`config.mk`:
```
export PLATFORM = ihp-sg13g2
export DESIGN_NAME = aes_round_sequencer
export DESIGN_NICKNAME = d
export VERILOG_FILES = /design/src/rtl/aes_seq_pkg.sv /design/src/rtl/aes_round_cnt.sv /design/src/rtl/aes_round_sequencer.sv
export SDC_FILE = /design/constraint.sdc
export NUM_CORES = 1
export LEC_CHECK = 0
export BUFFER_PORTS_ARGS = -buffer_cell sg13g2_buf_2
export CORE_MARGIN = 25
export CORE_UTILIZATION = 57
export CTS_CLUSTER_SIZE = 8
export DETAILED_ROUTE_END_ITERATION = 6
export GPL_TIMING_DRIVEN = 1
export PLACE_DENSITY = 0.85
export RECOVER_POWER = 50
export SLEW_MARGIN = 20
export SYNTH_ARGS = -nofsm -noshare
export SYNTH_HDL_FRONTEND = slang
export SYNTH_SLANG_ARGS = --single-unit
```
`constraint.sdc`:
```
create_clock -name clk -period 2.4 [get_ports clk]
set_input_delay 0.12 -clock clk [delete_from_list [all_inputs] [get_ports clk]]
set_output_delay 0.12 -clock clk [all_outputs]
set_load 0.02 [all_outputs]
```
`src/rtl/aes_seq_pkg.sv`:
```
// Shared types, key-length encodings and round-count helpers for the AES round sequencer.
package aes_seq_pkg;

    typedef enum logic [2:0] {
        S_IDLE,
        S_KEY,
        S_ADD,
        S_SUB,
        S_SHIFT,
        S_MIX,
        S_DONE
    } seq_state_e;

    localparam logic [1:0] KEY_LEN_128  = 2'b00;
    localparam logic [1:0] KEY_LEN_192  = 2'b01;
    localparam logic [1:0] KEY_LEN_256  = 2'b10;
    localparam logic [1:0] KEY_LEN_RSVD = 2'b11;

    localparam int NR_128_DEF = 10;
    localparam int NR_192_DEF = 12;
    localparam int NR_256_DEF = 14;

    // Round counts are passed in so the top-level parameters stay authoritative.
    function automatic int nr_of(input logic [1:0] key_len, input int nr128,
                                 input int nr192, input int nr256);
        case (key_len)
            KEY_LEN_192: return nr192;
            KEY_LEN_256: return nr256;
            default:     return nr128;
        endcase
    endfunction

    // Decryption walks the key schedule backwards.
    function automatic int key_idx(input logic mode, input int nr, input int r);
        return mode ? (nr - r) : r;
    endfunction

endpackage

```
`src/rtl/aes_round_cnt.sv`:
```
// Round counter with clear/increment and a terminal flag (count == Nr), current and next.
module aes_round_cnt #(
    parameter int ROUND_W = 4
) (
    input  logic               clk,
    input  logic               reset_n,
    input  logic               clr,
    input  logic               inc,
    input  logic [ROUND_W-1:0] nr,
    output logic [ROUND_W-1:0] cnt,
    output logic [ROUND_W-1:0] cnt_next,
    output logic               term,
    output logic               term_next
);

    logic [ROUND_W-1:0] cnt_q;
    logic [ROUND_W-1:0] cnt_d;

    always_comb begin
        cnt_d = cnt_q;
        if (clr) begin
            cnt_d = '0;
        end else if (inc) begin
            cnt_d = cnt_q + ROUND_W'(1);
        end
    end

    always_ff @(posedge clk or negedge reset_n) begin
        if (!reset_n) begin
            cnt_q <= '0;
        end else begin
            cnt_q <= cnt_d;
        end
    end

    assign cnt       = cnt_q;
    assign cnt_next  = cnt_d;
    assign term      = (cnt_q == nr);
    assign term_next = (cnt_d == nr);

endmodule

```
`src/rtl/aes_round_sequencer.sv`:
```
// AES round controller: sequences key/add/sub/shift/mix strobes for enc/dec and 128/192/256.
// Optional macro AES_SEQ_STEP_HANDSHAKE_EN adds step_done so each step waits for its unit.
module aes_round_sequencer
    import aes_seq_pkg::*;
#(
    parameter int ROUND_W = 4,
    parameter int NR_128  = NR_128_DEF,
    parameter int NR_192  = NR_192_DEF,
    parameter int NR_256  = NR_256_DEF
) (
    input  logic               clk,
    input  logic               reset_n,
    input  logic               start,
    input  logic               mode,
    input  logic [1:0]         key_len,
    input  logic               abort,
`ifdef AES_SEQ_STEP_HANDSHAKE_EN
    input  logic               step_done,
`endif
    output logic               key_start,
    output logic               add_start,
    output logic               sub_start,
    output logic               shift_start,
    output logic               mix_start,
    output logic               inv,
    output logic [ROUND_W-1:0] round_sel,
    output logic               init_sel,
    output logic               last_round,
    output logic               busy,
    output logic               done,
    output logic               err
);

    seq_state_e         state_q, state_d;
    logic               mode_q, mode_d;
    logic [ROUND_W-1:0] nr_q, nr_d;
    logic               key_start_q, key_start_d;
    logic               add_start_q, add_start_d;
    logic               sub_start_q, sub_start_d;
    logic               shift_start_q, shift_start_d;
    logic               mix_start_q, mix_start_d;
    logic [ROUND_W-1:0] round_sel_q, round_sel_d;
    logic               init_sel_q, init_sel_d;
    logic               last_round_q, last_round_d;
    logic               busy_q, busy_d;
    logic               done_q, done_d;
    logic               err_q, err_d;

    logic               adv;
    logic               cnt_clr;
    logic               cnt_inc;
    logic [ROUND_W-1:0] r_cnt;
    logic [ROUND_W-1:0] r_next;
    logic               r_term;
    logic               r_term_next;
    logic               is_step;
    logic               entering;

`ifdef AES_SEQ_STEP_HANDSHAKE_EN
    assign adv = step_done;
`else
    assign adv = 1'b1;
`endif

    aes_round_cnt #(
        .ROUND_W (ROUND_W)
    ) u_round_cnt (
        .clk       (clk),
        .reset_n   (reset_n),
        .clr       (cnt_clr),
        .inc       (cnt_inc),
        .nr        (nr_q),
        .cnt       (r_cnt),
        .cnt_next  (r_next),
        .term      (r_term),
        .term_next (r_term_next)
    );

    always_comb begin
        state_d = state_q;
        mode_d  = mode_q;
        nr_d    = nr_q;
        cnt_clr = 1'b0;
        cnt_inc = 1'b0;
        err_d   = 1'b0;

        if (state_q != S_IDLE && abort) begin
            state_d = S_IDLE;
            cnt_clr = 1'b1;
        end else begin
            case (state_q)
                S_IDLE: begin
                    if (start) begin
                        if (key_len == KEY_LEN_RSVD) begin
                            err_d = 1'b1;
                        end else begin
                            state_d = S_KEY;
                            mode_d  = mode;
                            nr_d    = ROUND_W'(nr_of(key_len, NR_128, NR_192, NR_256));
                            cnt_clr = 1'b1;
                        end
                    end
                end
                S_KEY: begin
                    if (adv) state_d = S_ADD;
                end
                // ADD closes round 0, every encrypt round and the last decrypt round.
                S_ADD: begin
                    if (adv) begin
                        if (!mode_q || r_cnt == '0 || r_term) begin
                            cnt_inc = 1'b1;
                            if (r_term)      state_d = S_DONE;
                            else if (mode_q) state_d = S_SHIFT;
                            else             state_d = S_SUB;
                        end else begin
                            state_d = S_MIX;
                        end
                    end
                end
                S_SUB: begin
                    if (adv) state_d = mode_q ? S_ADD : S_SHIFT;
                end
                S_SHIFT: begin
                    if (adv) begin
                        if (mode_q)      state_d = S_SUB;
                        else if (r_term) state_d = S_ADD;
                        else             state_d = S_MIX;
                    end
                end
                S_MIX: begin
                    if (adv) begin
                        if (mode_q) begin
                            cnt_inc = 1'b1;
                            state_d = S_SHIFT;
                        end else begin
                            state_d = S_ADD;
                        end
                    end
                end
                S_DONE: begin
                    state_d = S_IDLE;
                    cnt_clr = 1'b1;
                end
                default: begin
                    state_d = S_IDLE;
                    cnt_clr = 1'b1;
                end
            endcase
        end
    end

    // Outputs are derived from the next state so they line up with it once registered.
    always_comb begin
        is_step  = (state_d inside {S_KEY, S_ADD, S_SUB, S_SHIFT, S_MIX});
        entering = (state_d != state_q);

        key_start_d   = (state_d == S_KEY)   && entering;
        add_start_d   = (state_d == S_ADD)   && entering;
        sub_start_d   = (state_d == S_SUB)   && entering;
        shift_start_d = (state_d == S_SHIFT) && entering;
        mix_start_d   = (state_d == S_MIX)   && entering;

        round_sel_d = '0;
        if (is_step && state_d != S_KEY) begin
            round_sel_d = ROUND_W'(key_idx(mode_d, int'(nr_d), int'(r_next)));
        end
        init_sel_d   = (state_d == S_ADD) && (r_next == '0);
        last_round_d = is_step && (state_d != S_KEY) && r_term_next;
        busy_d       = (state_d != S_IDLE);
        done_d       = (state_d == S_DONE);
    end

    always_ff @(posedge clk or negedge reset_n) begin
        if (!reset_n) begin
            state_q       <= S_IDLE;
            mode_q        <= 1'b0;
            nr_q          <= '0;
            key_start_q   <= 1'b0;
            add_start_q   <= 1'b0;
            sub_start_q   <= 1'b0;
            shift_start_q <= 1'b0;
            mix_start_q   <= 1'b0;
            round_sel_q   <= '0;
            init_sel_q    <= 1'b0;
            last_round_q  <= 1'b0;
            busy_q        <= 1'b0;
            done_q        <= 1'b0;
            err_q         <= 1'b0;
        end else begin
            state_q       <= state_d;
            mode_q        <= mode_d;
            nr_q          <= nr_d;
            key_start_q   <= key_start_d;
            add_start_q   <= add_start_d;
            sub_start_q   <= sub_start_d;
            shift_start_q <= shift_start_d;
            mix_start_q   <= mix_start_d;
            round_sel_q   <= round_sel_d;
            init_sel_q    <= init_sel_d;
            last_round_q  <= last_round_d;
            busy_q        <= busy_d;
            done_q        <= done_d;
            err_q         <= err_d;
        end
    end

    assign key_start   = key_start_q;
    assign add_start   = add_start_q;
    assign sub_start   = sub_start_q;
    assign shift_start = shift_start_q;
    assign mix_start   = mix_start_q;
    assign inv         = mode_q;
    assign round_sel   = round_sel_q;
    assign init_sel    = init_sel_q;
    assign last_round  = last_round_q;
    assign busy        = busy_q;
    assign done        = done_q;
    assign err         = err_q;

endmodule
```
# == Yosys cells after proc, flatten, opt, wreduce, memory -nomap -nowiden ==
# Cells that the tools add are included.
# Widths: inputs -> output; s select.
# word_totals
register_bits,26
wordCells,90
out_inout_bits,15
# classes
reduce_logical,19
n_addsub,2
n_mux,36
eq_ne,18
# ops
operator,n
$mux 4,8
$mux 3,10
$pmux 3 s6,1
$eq 3x3->1 const B,5
$mux 1,14
$eq 3x2->1 const B,4
$logic_and 1x1->1,9
$eq 4x4->1,2
$logic_not 4->1,2
$eq 3x1->1 const B,2
$pmux 3 s2,1
$reduce_bool 3->1,2
$reduce_bool 5->1,1
$reduce_or 5->1,1
$add 4x1->4 const B,1
$eq 2x2->1 const B,2
$pmux 1 s2,2
$sub 4x4->4,1
$logic_not 3->1,1
$ne 3x1->1 const B,1
$ne 3x3->1,1
$eq 2x1->1 const B,1
$logic_or 1x1->1,2
$logic_not 1->1,1

# == Logic depth before layout (Yosys ltp) ==
# Gate-level depths: netlist (run 1).
# depth
depth_word,11
ltp_mapped,12
depth_no_buf,10

# == Modules after synthesis ==
# A second synthesis (run 1) with hierarchy kept.
# hier_totals
cells_unflattened,176
area_unflattened_um2,2772.2
# by_module_without_submodules
mod,area_each_um2,instances,cells_per_inst,seq_area_each_um2
aes_round_sequencer,2137.2,1,132,1077.8
aes_round_cnt,635.0,1,44,196.0

# == Worst setup path after synthesis (run 1) ==
# No wires, ideal clock.
# synth_timing
path_type,register to register
start,"register mode_q, in the netlist inv"
end,"register round_sel_q[3], in the netlist round_sel[3]"
t_required_ns,2.276
stages_incl_launch_ff,11
path_slack_ns,0.592
path_buffers,2
arrival_ns,1.684
cell_sequence,dfrbpq_1 -> buf_8 -> and2_1 -> buf_4 -> a221oi_1 -> a221oi_1 -> xnor2_1 -> a21oi_1 -> nor3_2 -> nor4_1 -> or4_1
# synth_via
elab_chain_cells,11
word_cells_on_any_way,32
# synth_rtl
item,line_no,rtl
start: declaration,aes_round_sequencer.sv:35,"logic mode_q, mode_d;"
start signal: assignment,aes_round_sequencer.sv:191,mode_q <= mode_d;
$logic_not 1->1,aes_round_sequencer.sv:110,if (!mode_q || r_cnt == '0 || r_term) begin
$logic_or 1x1->1 (2 in series),aes_round_sequencer.sv:110,
$mux 1,aes_round_sequencer.sv:110,
$pmux 1 s2,aes_round_sequencer.sv:91,case (state_q)
$mux 1,aes_round_sequencer.sv:87,if (state_q != S_IDLE && abort) begin
$mux 4,aes_round_cnt.sv:23,end else if (inc) begin
$mux 4,aes_round_cnt.sv:21,if (clr) begin
$sub 4x4->4,aes_seq_pkg.sv:35,return mode ? (nr - r) : r;
$mux 4,aes_seq_pkg.sv:35,
$mux 4 *,aes_round_sequencer.sv:164,if (is_step && state_d != S_KEY) begin
named net round_sel_d[3],aes_round_sequencer.sv:42,"logic [ROUND_W-1:0] round_sel_q, round_sel_d;"
end signal: assignment,aes_round_sequencer.sv:198,round_sel_q <= round_sel_d;
end: declaration,aes_round_sequencer.sv:42,
# The timed path passes the listed nets; every way through them passes the cells marked *.

# == Worst setup path after layout (run 1) ==
# layout_timing
start,"register u_round_cnt.cnt_q[1], in the netlist u_round_cnt.cnt[1]"
end,"register round_sel_q[3], in the netlist round_sel[3]"
# layout_via
elab_chain_cells,11
word_cells_on_any_way,27
# layout_rtl
item,line_no,rtl
start: declaration,aes_round_cnt.sv:16,logic [ROUND_W-1:0] cnt_q;
start signal: assignment,aes_round_cnt.sv:32,cnt_q <= cnt_d;
$logic_not 4->1,aes_round_sequencer.sv:110,
$logic_or 1x1->1 (2 in series),aes_round_sequencer.sv:110,
$mux 1,aes_round_sequencer.sv:110,
$pmux 1 s2,aes_round_sequencer.sv:91,
$mux 1,aes_round_sequencer.sv:87,
$mux 4,aes_round_cnt.sv:23,
$mux 4,aes_round_cnt.sv:21,
$sub 4x4->4,aes_seq_pkg.sv:35,
$mux 4,aes_seq_pkg.sv:35,
$mux 4 *,aes_round_sequencer.sv:164,
named net round_sel_d[3],aes_round_sequencer.sv:42,
# Marked as above.

==> metrics.txt, run 1 <==
outcome=finished clean; count of maximum capacitance violations=0; proportion of netlist area held by the largest area contributor=0.464; count of unresolved DRC violations after routing=0; number of core rows=17; clk sink count=26; dpl ws=approximately 0.33 ns; final hold vios=0; via count of the first global-routing pass=between 1000 and 1500; number of cells after detailed placement=between 200 and 250; critical-path cell with the highest stage delay=sg13g2_a221oi_1; drt pass-1 iters=4; post-synthesis area per instance=15.7 um2; number of nets still failing antenna checks after routing=0; measured slew at the worst slew-check pin=just over 0.3 ns; number of buffers added by the clock tree synthesis step=5; most frequently used flop master after synthesis=sg13g2_dfrbpq_1; Setup crit start=u_round_cnt.cnt[1]; top post-synthesis cells by count=sg13g2_dfrbpq_1, sg13g2_nor2_1, sg13g2_inv_1, sg13g2_nand2_1, sg13g2_a21oi_1; Clock Latency Late Sink=0.21 ns; worst hold path class=in -> reg; Layout Cells excl Fill=208; final core area utilization=0.671; worst-case register-to-register setup slack=0.29 ns; CP max stage delay=approximately 0.3 ns; warnings from Yosys=1; final critical-path required period=2.11 ns; Post-CTS Setup Inserts=0; area of the die=14300 um2; sort of element at the start of the critical path=flip-flop; number of buffers added on ports=21; Worst Reg2Reg Path Length in Cells=10; Routed WL per cell=24.4 um; Worst Hold Endpoint=err; Worst Hold Launch=key_len[0]; Resized Gates After CTS=0; H-Tree Depth=2; antenna diode count=0; Routed WL=5070 um; Cells after Synth=175; dominant cell type by area after synthesis=sg13g2_dfrbpq_1; GRT overflow=0; Die Ht=119 um; # hold bufs at CTS=0; kind of critical path=reg -> reg; Reg2Reg Capture Point=round_sel[3]; Tcrit/Tclk final=0.880; Synth Net Count=around 180; worst rel slew slack=0.878; nets=215; antenna violations before repair=0; CP Data Required Time=2.50 ns; count of unique library cells instantiated by Yosys=32; launching point of the worst reg2reg path=u_round_cnt.cnt[1]; worst path setup slack after routing=0.287 ns; data arrival time of the critical path=2.21 ns; num tapcells=0; final estimated routing congestion in global placement=0.514; count of pins over their slew limit=0; number of max-fanout violations in the final report=0; sequential cell area fraction in the yosys report=0.464; placeable core region=4410 um2; highest fanout seen on the critical path=7; cell with the most instances after synthesis=sg13g2_dfrbpq_1; number of vias after detailed routing=roughly 1400; ratio of total power to cell area=518 nW/um2; sort of element at the end of the critical path=flip-flop; HPWL Detailed=4210 um; Max clock buf depth=2; max frequency=473 MHz; final sum of negative setup slack=0 ns; area grow syn2layout=7.87%; unrepaired setup endpoints after global routing=false; critical path cell sequence=xnor2_1 -> nand4_1 -> buf_1 -> a221oi_1 -> xnor2_1 -> buf_1 -> a21o_1 -> nand3_1 -> a221oi_1 -> or4_1; final setup vio count=0; combined area of all synthesized cells=about 2700 um2; leakage power of the design=104 nW; fraction of layout instances using a drive strength above 1=0.101; global routing usage summed across all routing layers=0.0536; initial standard-cell utilization of the core=0.622; first-pass GRT wire length=8560 um; setup skew after layout=approximately 0.015 ns; I/O pin count=22; Min-Delay Path Depth=3; first-iteration detailed-routing DRC count=149; Total Power Consumption=1.53 mW; via count normalized by instance count=6.51; pin count of the biggest net entering global routing=9; Worst VDD drop=around 5.5 mV; clock tree from TritonCTS=built; die width=119 um; synth top area cells=sg13g2_dfrbpq_1, sg13g2_nor2_1, sg13g2_xnor2_1; register bit total from synthesis=26; Reg clk slew, reported paths=0.08 ns; clock root buffer=sg13g2_buf_2
-- logic make-up after synthesis --
group | count (synthesis) | share of synthesized area
and+or+nand+nor | 80 | 0.264
AOI/OAI and AO/OA | 35 | 0.133
DFF | 26 | 0.464
buffers and inverters | 20 | 0.0615
xor gates and xnor gates | 12 | 0.0635
muxes | 2 | 0.0132
-- placed cells by master (no fill, tap or decap), types with 3 or more instances in the layout --
cell type        Yosys  final
sg13g2_a21o_1        4      4
sg13g2_a21oi_1      13     13
sg13g2_a221oi_1      6      6
sg13g2_and2_1        5      5
sg13g2_buf_1         1     21
sg13g2_buf_2         1     16
sg13g2_dfrbpq_1     26     26
sg13g2_inv_1        14     16
sg13g2_nand2_1      14     14
sg13g2_nand2b_1      3      3
sg13g2_nand3_1       4      4
sg13g2_nand4_1       5      5
sg13g2_nor2_1       21     21
sg13g2_nor3_1        9      9
sg13g2_nor4_1        5      5
sg13g2_o21ai_1      11     11
sg13g2_xnor2_1      10     10
-- power by group --
group          total, mW  switching (mW)  internal [mW]
Combinational      0.600           0.383          0.217
Clock              0.129          0.0847         0.0444
Sequential         0.806          0.0494          0.757
-- worst max path at each step --
stage | end | slack [ns] | cells after the start
2_1_floorplan | round_sel[3] | 0.59 | 10
3_3_place_gp | round_sel[3] | 0.52 | 10
3_5_place_dp | round_sel[3] | 0.33 | 10
4_1_cts | round_sel[3] | 0.30 | 10
5_1_grt | round_sel[3] | 0.10 | 10
6_report | round_sel[3] | 0.29 | 10
-- state kept, by name, summed over array words and instances (netlist names), 3 cells and up --
| signal | flops |
|---|---|
| nr_q | 4 |
| round_sel | 4 |
| u_round_cnt.cnt | 4 |
| state_q | 3 |
-- cell type report --
cell class / instances / area, um2
inverters: 14 / 76.2
multi-input cells: 129 / 1300
clock buffers: 5 / 45.4
flip-flops and latches: 26 / 1270
repair buffers: 32 / 252
fillers: 218 / 1450
clock inverters: 2 / 10.9
-- worst max-delay path: cells and delay by family, from the launching register on --
kind | cells | cell delay (ns)
compound gates | 3 | 0.66
xor+xnor | 2 | 0.37
buf+inv | 2 | 0.35
flops | 1 | 0.28
simple gates | 3 | 0.36
-- metrics by stage --
step,cell area (um2),hold slack (ns)
2_1_floorplan,2750,0.214
3_3_place_gp,2920,0.294
3_5_place_dp,2920,0.301
4_1_cts,2980,0.0622
5_1_grt,2960,0.0530
6_report,2960,0.0727
-- per-layer routing --
layer	global-route usage	wire (um)	up-vias
Metal2	0.139	2530	587
Metal5	0	0	-
Metal3	0.0818	2170	72
Metal4	0	365	0
Metal1	-	-	695
Power figures use the tool's default switching activity.
==> run 2: changes to the inputs <==
--- a/config.mk
+++ b/config.mk
@@ -5,15 +5,17 @@
 export SDC_FILE = /design/constraint.sdc
 export NUM_CORES = 1
 export LEC_CHECK = 0
+export ABC_AREA = 1
 export BUFFER_PORTS_ARGS = -buffer_cell sg13g2_buf_2
+export CAP_MARGIN = 5
 export CORE_MARGIN = 25
-export CORE_UTILIZATION = 57
+export CORE_UTILIZATION = 56
 export CTS_CLUSTER_SIZE = 8
 export DETAILED_ROUTE_END_ITERATION = 6
 export GPL_TIMING_DRIVEN = 1
-export PLACE_DENSITY = 0.85
+export PLACE_DENSITY = 0.84
 export RECOVER_POWER = 50
-export SLEW_MARGIN = 20
+export SLEW_MARGIN = 0
 export SYNTH_ARGS = -nofsm -noshare
 export SYNTH_HDL_FRONTEND = slang
 export SYNTH_SLANG_ARGS = --single-unit
==> run 2 against run 1 <==
Compared with the run above:
- core utilization fell by 3.1 points
- sequential cell count did not move
- count of clock-buffer cells in the layout did not move
- non-clock buffer count fell by 8
- combinational power fell by 10%
- register-to-register slack improved by 0.46 ns
- total power fell by 4.6%
- area after synthesis fell by 9.8%
- critical path depth rose by 4
- highest routed layer unchanged
- via count fell by 14%
- die area fell by 4.8%
==> metrics.txt, run 2 <==
die width=116 um (was 119 um); I/O pin count=22 (unchanged); Metal2 demand-to-capacity share in global routing=0.125 (was 0.139); kind of critical path=reg -> reg (unchanged); final sum of negative setup slack=0 ns (unchanged); launching point of the worst reg2reg path=u_round_cnt.cnt[1] (unchanged); sort of element at the start of the critical path=flip-flop (unchanged); clk sink count=26 (unchanged); worst hold path class=in -> reg (unchanged); leakage power of the design=108 nW (was 104 nW); outcome=finished clean (unchanged); antenna diode count=0 (unchanged); num tapcells=0 (unchanged); Total Power Consumption=1.46 mW (was 1.53 mW); via count of the first global-routing pass=1071 (was 1340); grt peak-use layer=Metal2 (unchanged); proportion of netlist area held by the largest area contributor=0.515 (was 0.464); warnings from Yosys=1 (unchanged); number of buffers added on ports=21 (unchanged); area grow syn2layout=9.38% (was 7.87%); drt pass-1 iters=4 (unchanged); Reg clk slew, reported paths=0.08 ns (about the same); synth top area cells=sg13g2_dfrbpq_1, sg13g2_nand2_1, sg13g2_nand3_1 (was sg13g2_dfrbpq_1, sg13g2_nor2_1, sg13g2_xnor2_1); pin count of the biggest net entering global routing=9 (unchanged); Tcrit/Tclk final=0.687 (was 0.880); clock root buffer=sg13g2_buf_2 (unchanged); number of buffers added by the clock tree synthesis step=5 (unchanged); final critical-path required period=1.65 ns (was 2.11 ns); worst rel slew slack=0.872 (was 0.878); sequential cell area fraction in the yosys report=0.515 (was 0.464); Buf+Inv Stages, Crit Path=0 (was 2); leading cell types in the layout, fill and taps excluded=sg13g2_dfrbpq_1, sg13g2_nand2_1, sg13g2_inv_1 (was sg13g2_dfrbpq_1, sg13g2_nor2_1, sg13g2_buf_1); final estimated routing congestion in global placement=0.482 (was 0.514); count of pins over their slew limit=0 (unchanged); Routed WL per cell=22.7 um (was 24.4 um); top post-synthesis cells by count=sg13g2_dfrbpq_1, sg13g2_nand2_1, sg13g2_inv_1, sg13g2_nand3_1, sg13g2_nor2_1 (was sg13g2_dfrbpq_1, sg13g2_nor2_1, sg13g2_inv_1, sg13g2_nand2_1, sg13g2_a21oi_1); critical path's top delay family=simple AND/OR/NAND/NOR gates (was compound AO/OA/AOI/OAI gates); measured slew at the worst slew-check pin=0.320 ns (was 0.306 ns); most common cell after layout, fill and taps aside=sg13g2_dfrbpq_1 (unchanged); count of unique library cells instantiated by Yosys=26 (was 32); highest fanout seen on the critical path=4 (was 7); Worst Hold Launch=start (was key_len[0]); final setup vio count=0 (unchanged); placeable core region=4230 um2 (was 4410 um2); count of unresolved DRC violations after routing=0 (unchanged); GR Metal4 Demand/Resource=0 (unchanged); sort of element at the end of the critical path=flip-flop (unchanged); final core area utilization=0.641 (was 0.671); Filler Cell Count=220 (was 218); global routing usage summed across all routing layers=0.0455 (was 0.0536); ratio of total power to cell area=541 nW/um2 (was 518 nW/um2); # hold bufs at CTS=0 (unchanged); final hold vios=0 (unchanged); most frequently used flop master after synthesis=sg13g2_dfrbpq_1 (unchanged); via count normalized by instance count=6.03 (was 6.51); fraction of layout instances using a drive strength above 1=0.192 (was 0.101); Routed WL=4380 um (was 5070 um); clock tree from TritonCTS=built (unchanged); CP max stage delay=0.25 ns (was 0.30 ns); Synth Net Count=170 (was 182); Resized Gates After CTS=0 (unchanged); critical path cell sequence=xor2_1 -> nor2_1 -> nand2_2 -> nand3_1 -> nand2_2 -> nand2_2 -> xor2_1 -> nand3_1 -> a21oi_2 -> nand2_2 -> nand3_1 -> nand3_1 -> nand2_1 -> nor2b_1 (was xnor2_1 -> nand4_1 -> buf_1 -> a221oi_1 -> xnor2_1 -> buf_1 -> a21o_1 -> nand3_1 -> a221oi_1 -> or4_1); number of core rows=17 (unchanged); post-synthesis area per instance=15.2 um2 (was 15.7 um2); Worst VDD drop=4.38 mV (was 5.52 mV); number of vias after detailed routing=1163 (was 1354); first-iteration detailed-routing DRC count=112 (was 149); critical-path cell with the highest stage delay=sg13g2_dfrbpq_1 (was sg13g2_a221oi_1); cell with the most instances after synthesis=sg13g2_dfrbpq_1 (unchanged); Die Ht=116 um (was 119 um); area of the die=13600 um2 (was 14300 um2); antenna violations before repair=0 (unchanged); HPWL Detailed=3620 um (was 4210 um); unrepaired setup endpoints after global routing=false (unchanged); nets=200 (was 215); max frequency=607 MHz (was 473 MHz); first-pass GRT wire length=6920 um (was 8560 um); combined area of all synthesized cells=2470 um2 (was 2750 um2); Max clock buf depth=2 (unchanged); initial standard-cell utilization of the core=0.586 (was 0.622); Cells after Synth=163 (was 175); count of maximum capacitance violations=0 (unchanged); CP Data Required Time=2.49 ns (was 2.50 ns); Post-CTS Setup Inserts=0 (unchanged); register bit total from synthesis=26 (unchanged); Setup crit start=u_round_cnt.cnt[1] (unchanged); H-Tree Depth=2 (unchanged); GRT overflow=0 (unchanged); setup skew after layout=0.0131 ns (was 0.0149 ns); grt Metal3 use=0.0640 (was 0.0818); Clock Latency Late Sink=0.21 ns (about the same); number of max-fanout violations in the final report=0 (unchanged); data arrival time of the critical path=1.74 ns (was 2.21 ns); number of nets still failing antenna checks after routing=0 (unchanged); dominant cell type by area after synthesis=sg13g2_dfrbpq_1 (unchanged)
[run 2: path summary, 6_finish.rpt]
kind	to	slack, ns	depth (start not counted)
setup / recovery	round_sel[3]	0.75	14
hold / removal	err	0.07	3
setup reg to reg	round_sel[3]	0.75	14
hold reg to reg	nr_q[0]	0.35	2
max in group asynchronous	busy	1.64	3
min in group asynchronous	round_sel[3]	0.19	1
[run 2: cell families after synthesis]
| logic type | Yosys count | share of synthesized area |
|---|---|---|
| AND/OR/NAND/NOR | 85 | 0.305 |
| buffers and inverters | 28 | 0.0682 |
| flip-flops | 26 | 0.515 |
| AO/OA/AOI/OAI | 17 | 0.0711 |
| XOR/XNOR | 7 | 0.0411 |
[run 2: per-stage QoR]
stage | hold WS (ns) | instances | cell area (um2) | setup slack (ns)
after floorplan | 0.207 | 163 | 2470 | 0.995
after global placement | 0.288 | 186 | 2680 | 0.792
after detailed placement | 0.297 | 186 | 2680 | 0.785
after CTS | 0.0677 | 193 | 2730 | 0.760
after global routing | 0.0450 | 193 | 2710 | 0.563
final | 0.0731 | 193 | 2710 | 0.752
[run 2: area by class of cell]
type                    instances  area [um2]  share of cell area
repair buffers                 24         185              0.0684
flip-flops and latches         26        1270               0.471
clock inverters                 2        10.9             0.00402
inverters                      27         160              0.0590
clock buffers                   5        45.4              0.0168
multi-input cells             109        1030               0.381
[run 2: worst reg2reg max path, delay by kind of cell (launching register included)]
family	cells	stage delay, ns
and+or+nand+nor	11	0.90
xor gates and xnor gates	2	0.25
AOI/OAI and AO/OA	1	0.14
DFF	1	0.25
[run 2: layer usage]
metal / share of wire / wire length [um]
Metal5: 0 / 0
Metal4: 0.057 / 252
Metal3: 0.40 / 1770
Metal2: 0.54 / 2360
[run 2: power breakdown]
group,internal [mW],switching [mW]
registers,0.741,0.0524
clock network,0.0445,0.0881
logic,0.187,0.352
total,0.972,0.492
==> run 3: changes to the inputs <==
==> constraint.sdc (replaced) <==
create_clock -name clk -period 1.7 [get_ports clk]
set_input_delay 0.085 -clock clk [delete_from_list [all_inputs] [get_ports clk]]
set_output_delay 0.085 -clock clk [all_outputs]
set_load 0.02 [all_outputs]
==> run 3 against run 2 <==
Compared with the run above:
- combinational power grew 51%
- highest routed layer unchanged
- cell count up 8.3%
- count of clock-buffer cells in the layout is the same
- via count up 3.5%
- critical path depth did not move
- non-clock buffer count rose by 16
- maximum frequency rose by 2.0%
- clock skew down 0.0030 ns
- routed wire length rose by 0.91%
- sequential share of layout area shrank 2.1 points
- worst setup slack worse by 0.67 ns
- core utilization increased by 3.6 points
==> metrics.txt, run 3 (synthesis gave the netlist of run 2 again) <==
outcome=finished clean (unchanged); Worst Hold Launch=key_len[0] (was start); clk sink count=26 (unchanged); Worst Hold Endpoint=err (unchanged); count of pins over their slew limit=0 (unchanged); measured slew at the worst slew-check pin=0.322 ns (was 0.320 ns); Routed Metal2 length=2410 um (was 2360 um); critical-path cell with the highest stage delay=sg13g2_dfrbpq_2 (was sg13g2_dfrbpq_1); number of core rows=17 (unchanged); drt pass-1 iters=4 (unchanged); fraction of layout instances using a drive strength above 1=0.258 (was 0.192); area taken by multi-input logic gates=1040 um2 (was 1030 um2); highest routed layer=Metal4 (unchanged); number of buffers added by the clock tree synthesis step=5 (unchanged); Total Power Consumption=2.12 mW (was 1.46 mW); Min-Delay Path Depth=3 (unchanged); die width=116 um (unchanged); H-Tree Depth=2 (unchanged); number of nets still failing antenna checks after routing=0 (unchanged); number of max-fanout violations in the final report=0 (unchanged); setup skew after layout=0.0101 ns (was 0.0131 ns); number of vias after detailed routing=1204 (was 1163); final critical-path required period=1.62 ns (was 1.65 ns); Worst Reg2Reg Path Length in Cells=14 (unchanged); critical path cell sequence=xor2_1 -> nor2_2 -> nand2_2 -> nand3_1 -> nand2_2 -> nand2_2 -> xor2_1 -> nand3_1 -> a21oi_2 -> nand2_2 -> nand3_1 -> nand3_1 -> nand2_1 -> nor2b_1 (was xor2_1 -> nor2_1 -> nand2_2 -> nand3_1 -> nand2_2 -> nand2_2 -> xor2_1 -> nand3_1 -> a21oi_2 -> nand2_2 -> nand3_1 -> nand3_1 -> nand2_1 -> nor2b_1); nets=216 (was 200); placeable core region=4230 um2 (unchanged); first-iteration detailed-routing DRC count=146 (was 112); final setup vio count=0 (unchanged); Routed WL per cell=21.2 um (was 22.7 um); HPWL Detailed=3480 um (was 3620 um); unrepaired setup endpoints after global routing=true (was false); relative contribution of sequential cells to total power=0.531 (was 0.542); Max clock buf depth=2 (unchanged); cell-internal power=1.42 mW (was 0.972 mW); GRT overflow=0 (unchanged); kind of critical path=reg -> reg (unchanged); final estimated routing congestion in global placement=0.484 (was 0.482); net switching component of the power=0.701 mW (was 0.492 mW); Post-DP Area=2690 um2 (was 2680 um2); clock tree from TritonCTS=built (unchanged); count of maximum capacitance violations=0 (unchanged); critical path's top delay family=simple AND/OR/NAND/NOR gates (unchanged); Filler Cell Count=206 (was 220); Routed WL=4420 um (was 4380 um); antenna diode count=0 (unchanged); final core area utilization=0.677 (was 0.641); clock root buffer=sg13g2_buf_2 (unchanged); num tapcells=0 (unchanged); Worst VDD drop=5.97 mV (was 4.38 mV); data arrival time of the critical path=1.71 ns (was 1.74 ns); post-layout instance area=2860 um2 (was 2710 um2); area of the die=13600 um2 (unchanged); most common cell after layout, fill and taps aside=sg13g2_buf_1 (was sg13g2_dfrbpq_1); worst rel slew slack=0.872 (about the same); worst hold path class=in -> reg (unchanged); Reg clk slew, reported paths=0.08 ns (about the same); total area of sequential cells=1290 um2 (was 1270 um2); sort of element at the start of the critical path=flip-flop (unchanged); share of total power in combinational logic=0.384 (was 0.368); max frequency=619 MHz (was 607 MHz); antenna violations before repair=0 (unchanged); CP max stage delay=0.22 ns (was 0.25 ns); Clock Latency Late Sink=0.20 ns (was 0.21 ns); I/O pin count=22 (unchanged); leading cell types in the layout, fill and taps excluded=sg13g2_buf_1, sg13g2_nand2_1, sg13g2_inv_1 (was sg13g2_dfrbpq_1, sg13g2_nand2_1, sg13g2_inv_1); launching point of the worst reg2reg path=u_round_cnt.cnt[1] (unchanged); leakage power of the design=99.8 nW (was 108 nW); fraction of power spent switching nets=0.331 (was 0.336); ratio of total power to cell area=740 nW/um2 (was 541 nW/um2); count of unresolved DRC violations after routing=0 (unchanged); area grow syn2layout=15.6% (was 9.38%); number of buffers added on ports=21 (unchanged); Routed Metal3 length=1730 um (was 1770 um); global routing usage summed across all routing layers=0.0453 (was 0.0455); Tcrit/Tclk final=0.951 (was 0.687); sort of element at the end of the critical path=flip-flop (unchanged); via count of the first global-routing pass=1124 (was 1071); Buf+Inv Stages, Crit Path=0 (unchanged); # hold bufs at CTS=0 (unchanged); share of total power in the clock network=0.085 (was 0.091); final hold vios=0 (unchanged); Die Ht=116 um (unchanged); pin count of the biggest net entering global routing=9 (unchanged); Reg2Reg Capture Point=round_sel[3] (unchanged); worst-case register-to-register setup slack=0.08 ns (was 0.75 ns); via count normalized by instance count=5.76 (was 6.03); initial standard-cell utilization of the core=0.586 (unchanged); Metal4 wirelength from detailed routing=285 um (was 252 um); CP Data Required Time=1.79 ns (was 2.49 ns); highest fanout seen on the critical path=4 (unchanged); first-pass GRT wire length=7010 um (was 6920 um)
[run 3: worst max-delay path by stage]
stage,startpoint,end,depth (start not counted)
floorplan,u_round_cnt.cnt[0],round_sel[3],14
global placement,state_q[2],round_sel[3],12
detailed placement,u_round_cnt.cnt[1],round_sel[3],15
CTS,nr_q[3],round_sel[3],14
global route,u_round_cnt.cnt[2],round_sel[3],16
finish,u_round_cnt.cnt[1],round_sel[3],14
[run 3: worst min-delay path, cell delays in order]
cell and delay, ns:
sg13g2_buf_2 0.07, sg13g2_inv_1 0.03, sg13g2_nor3_1 0.03
[run 3: repair_timing]
item                       in CTS  in global routing
setup buffers                   0                 15
resized for setup               0                  9
setup endpoints to repair       0                  3
[run 3: metrics by stage]
step,worst slack (ns),setup TNS (ns),cells,hold WS (ns)
after detailed placement,0.0855,0,187,0.257
after global placement,0.136,0,187,0.255
after CTS,0.0638,0,194,0.0359
final,0.0832,0,209,0.0428
after floorplan,0.295,0,163,0.172
after global routing,-0.0454,-0.0454,209,0.0264
[run 3: power by group through the flow]
| stage | logic [mW] | registers [mW] | clock network [mW] |
|---|---|---|---|
| final | 0.812 | 1.12 | 0.181 |
| after global routing | 0.912 | 1.14 | 0.208 |
| after CTS | 0.781 | 1.12 | 0.189 |
| after detailed placement | 0.778 | 1.14 | 0 |
| after global placement | 0.758 | 1.13 | 0 |
| after floorplan | 0.518 | 1.17 | 0 |
[run 3: metal layers]
metal | vias up | global-route usage
Metal5 | - | 0
Metal1 | 632 | -
Metal2 | 522 | 0.125
Metal4 | 0 | 0
Metal3 | 50 | 0.0637
[run 3: cell type report]
| class | count | share of cell area |
|---|---|---|
| inverters | 27 | 0.0558 |
| multi-input cells | 109 | 0.365 |
| clock inverters | 2 | 0.00380 |
| repair buffers | 40 | 0.110 |
| clock buffers | 5 | 0.0159 |
| flip-flops and latches | 26 | 0.450 |
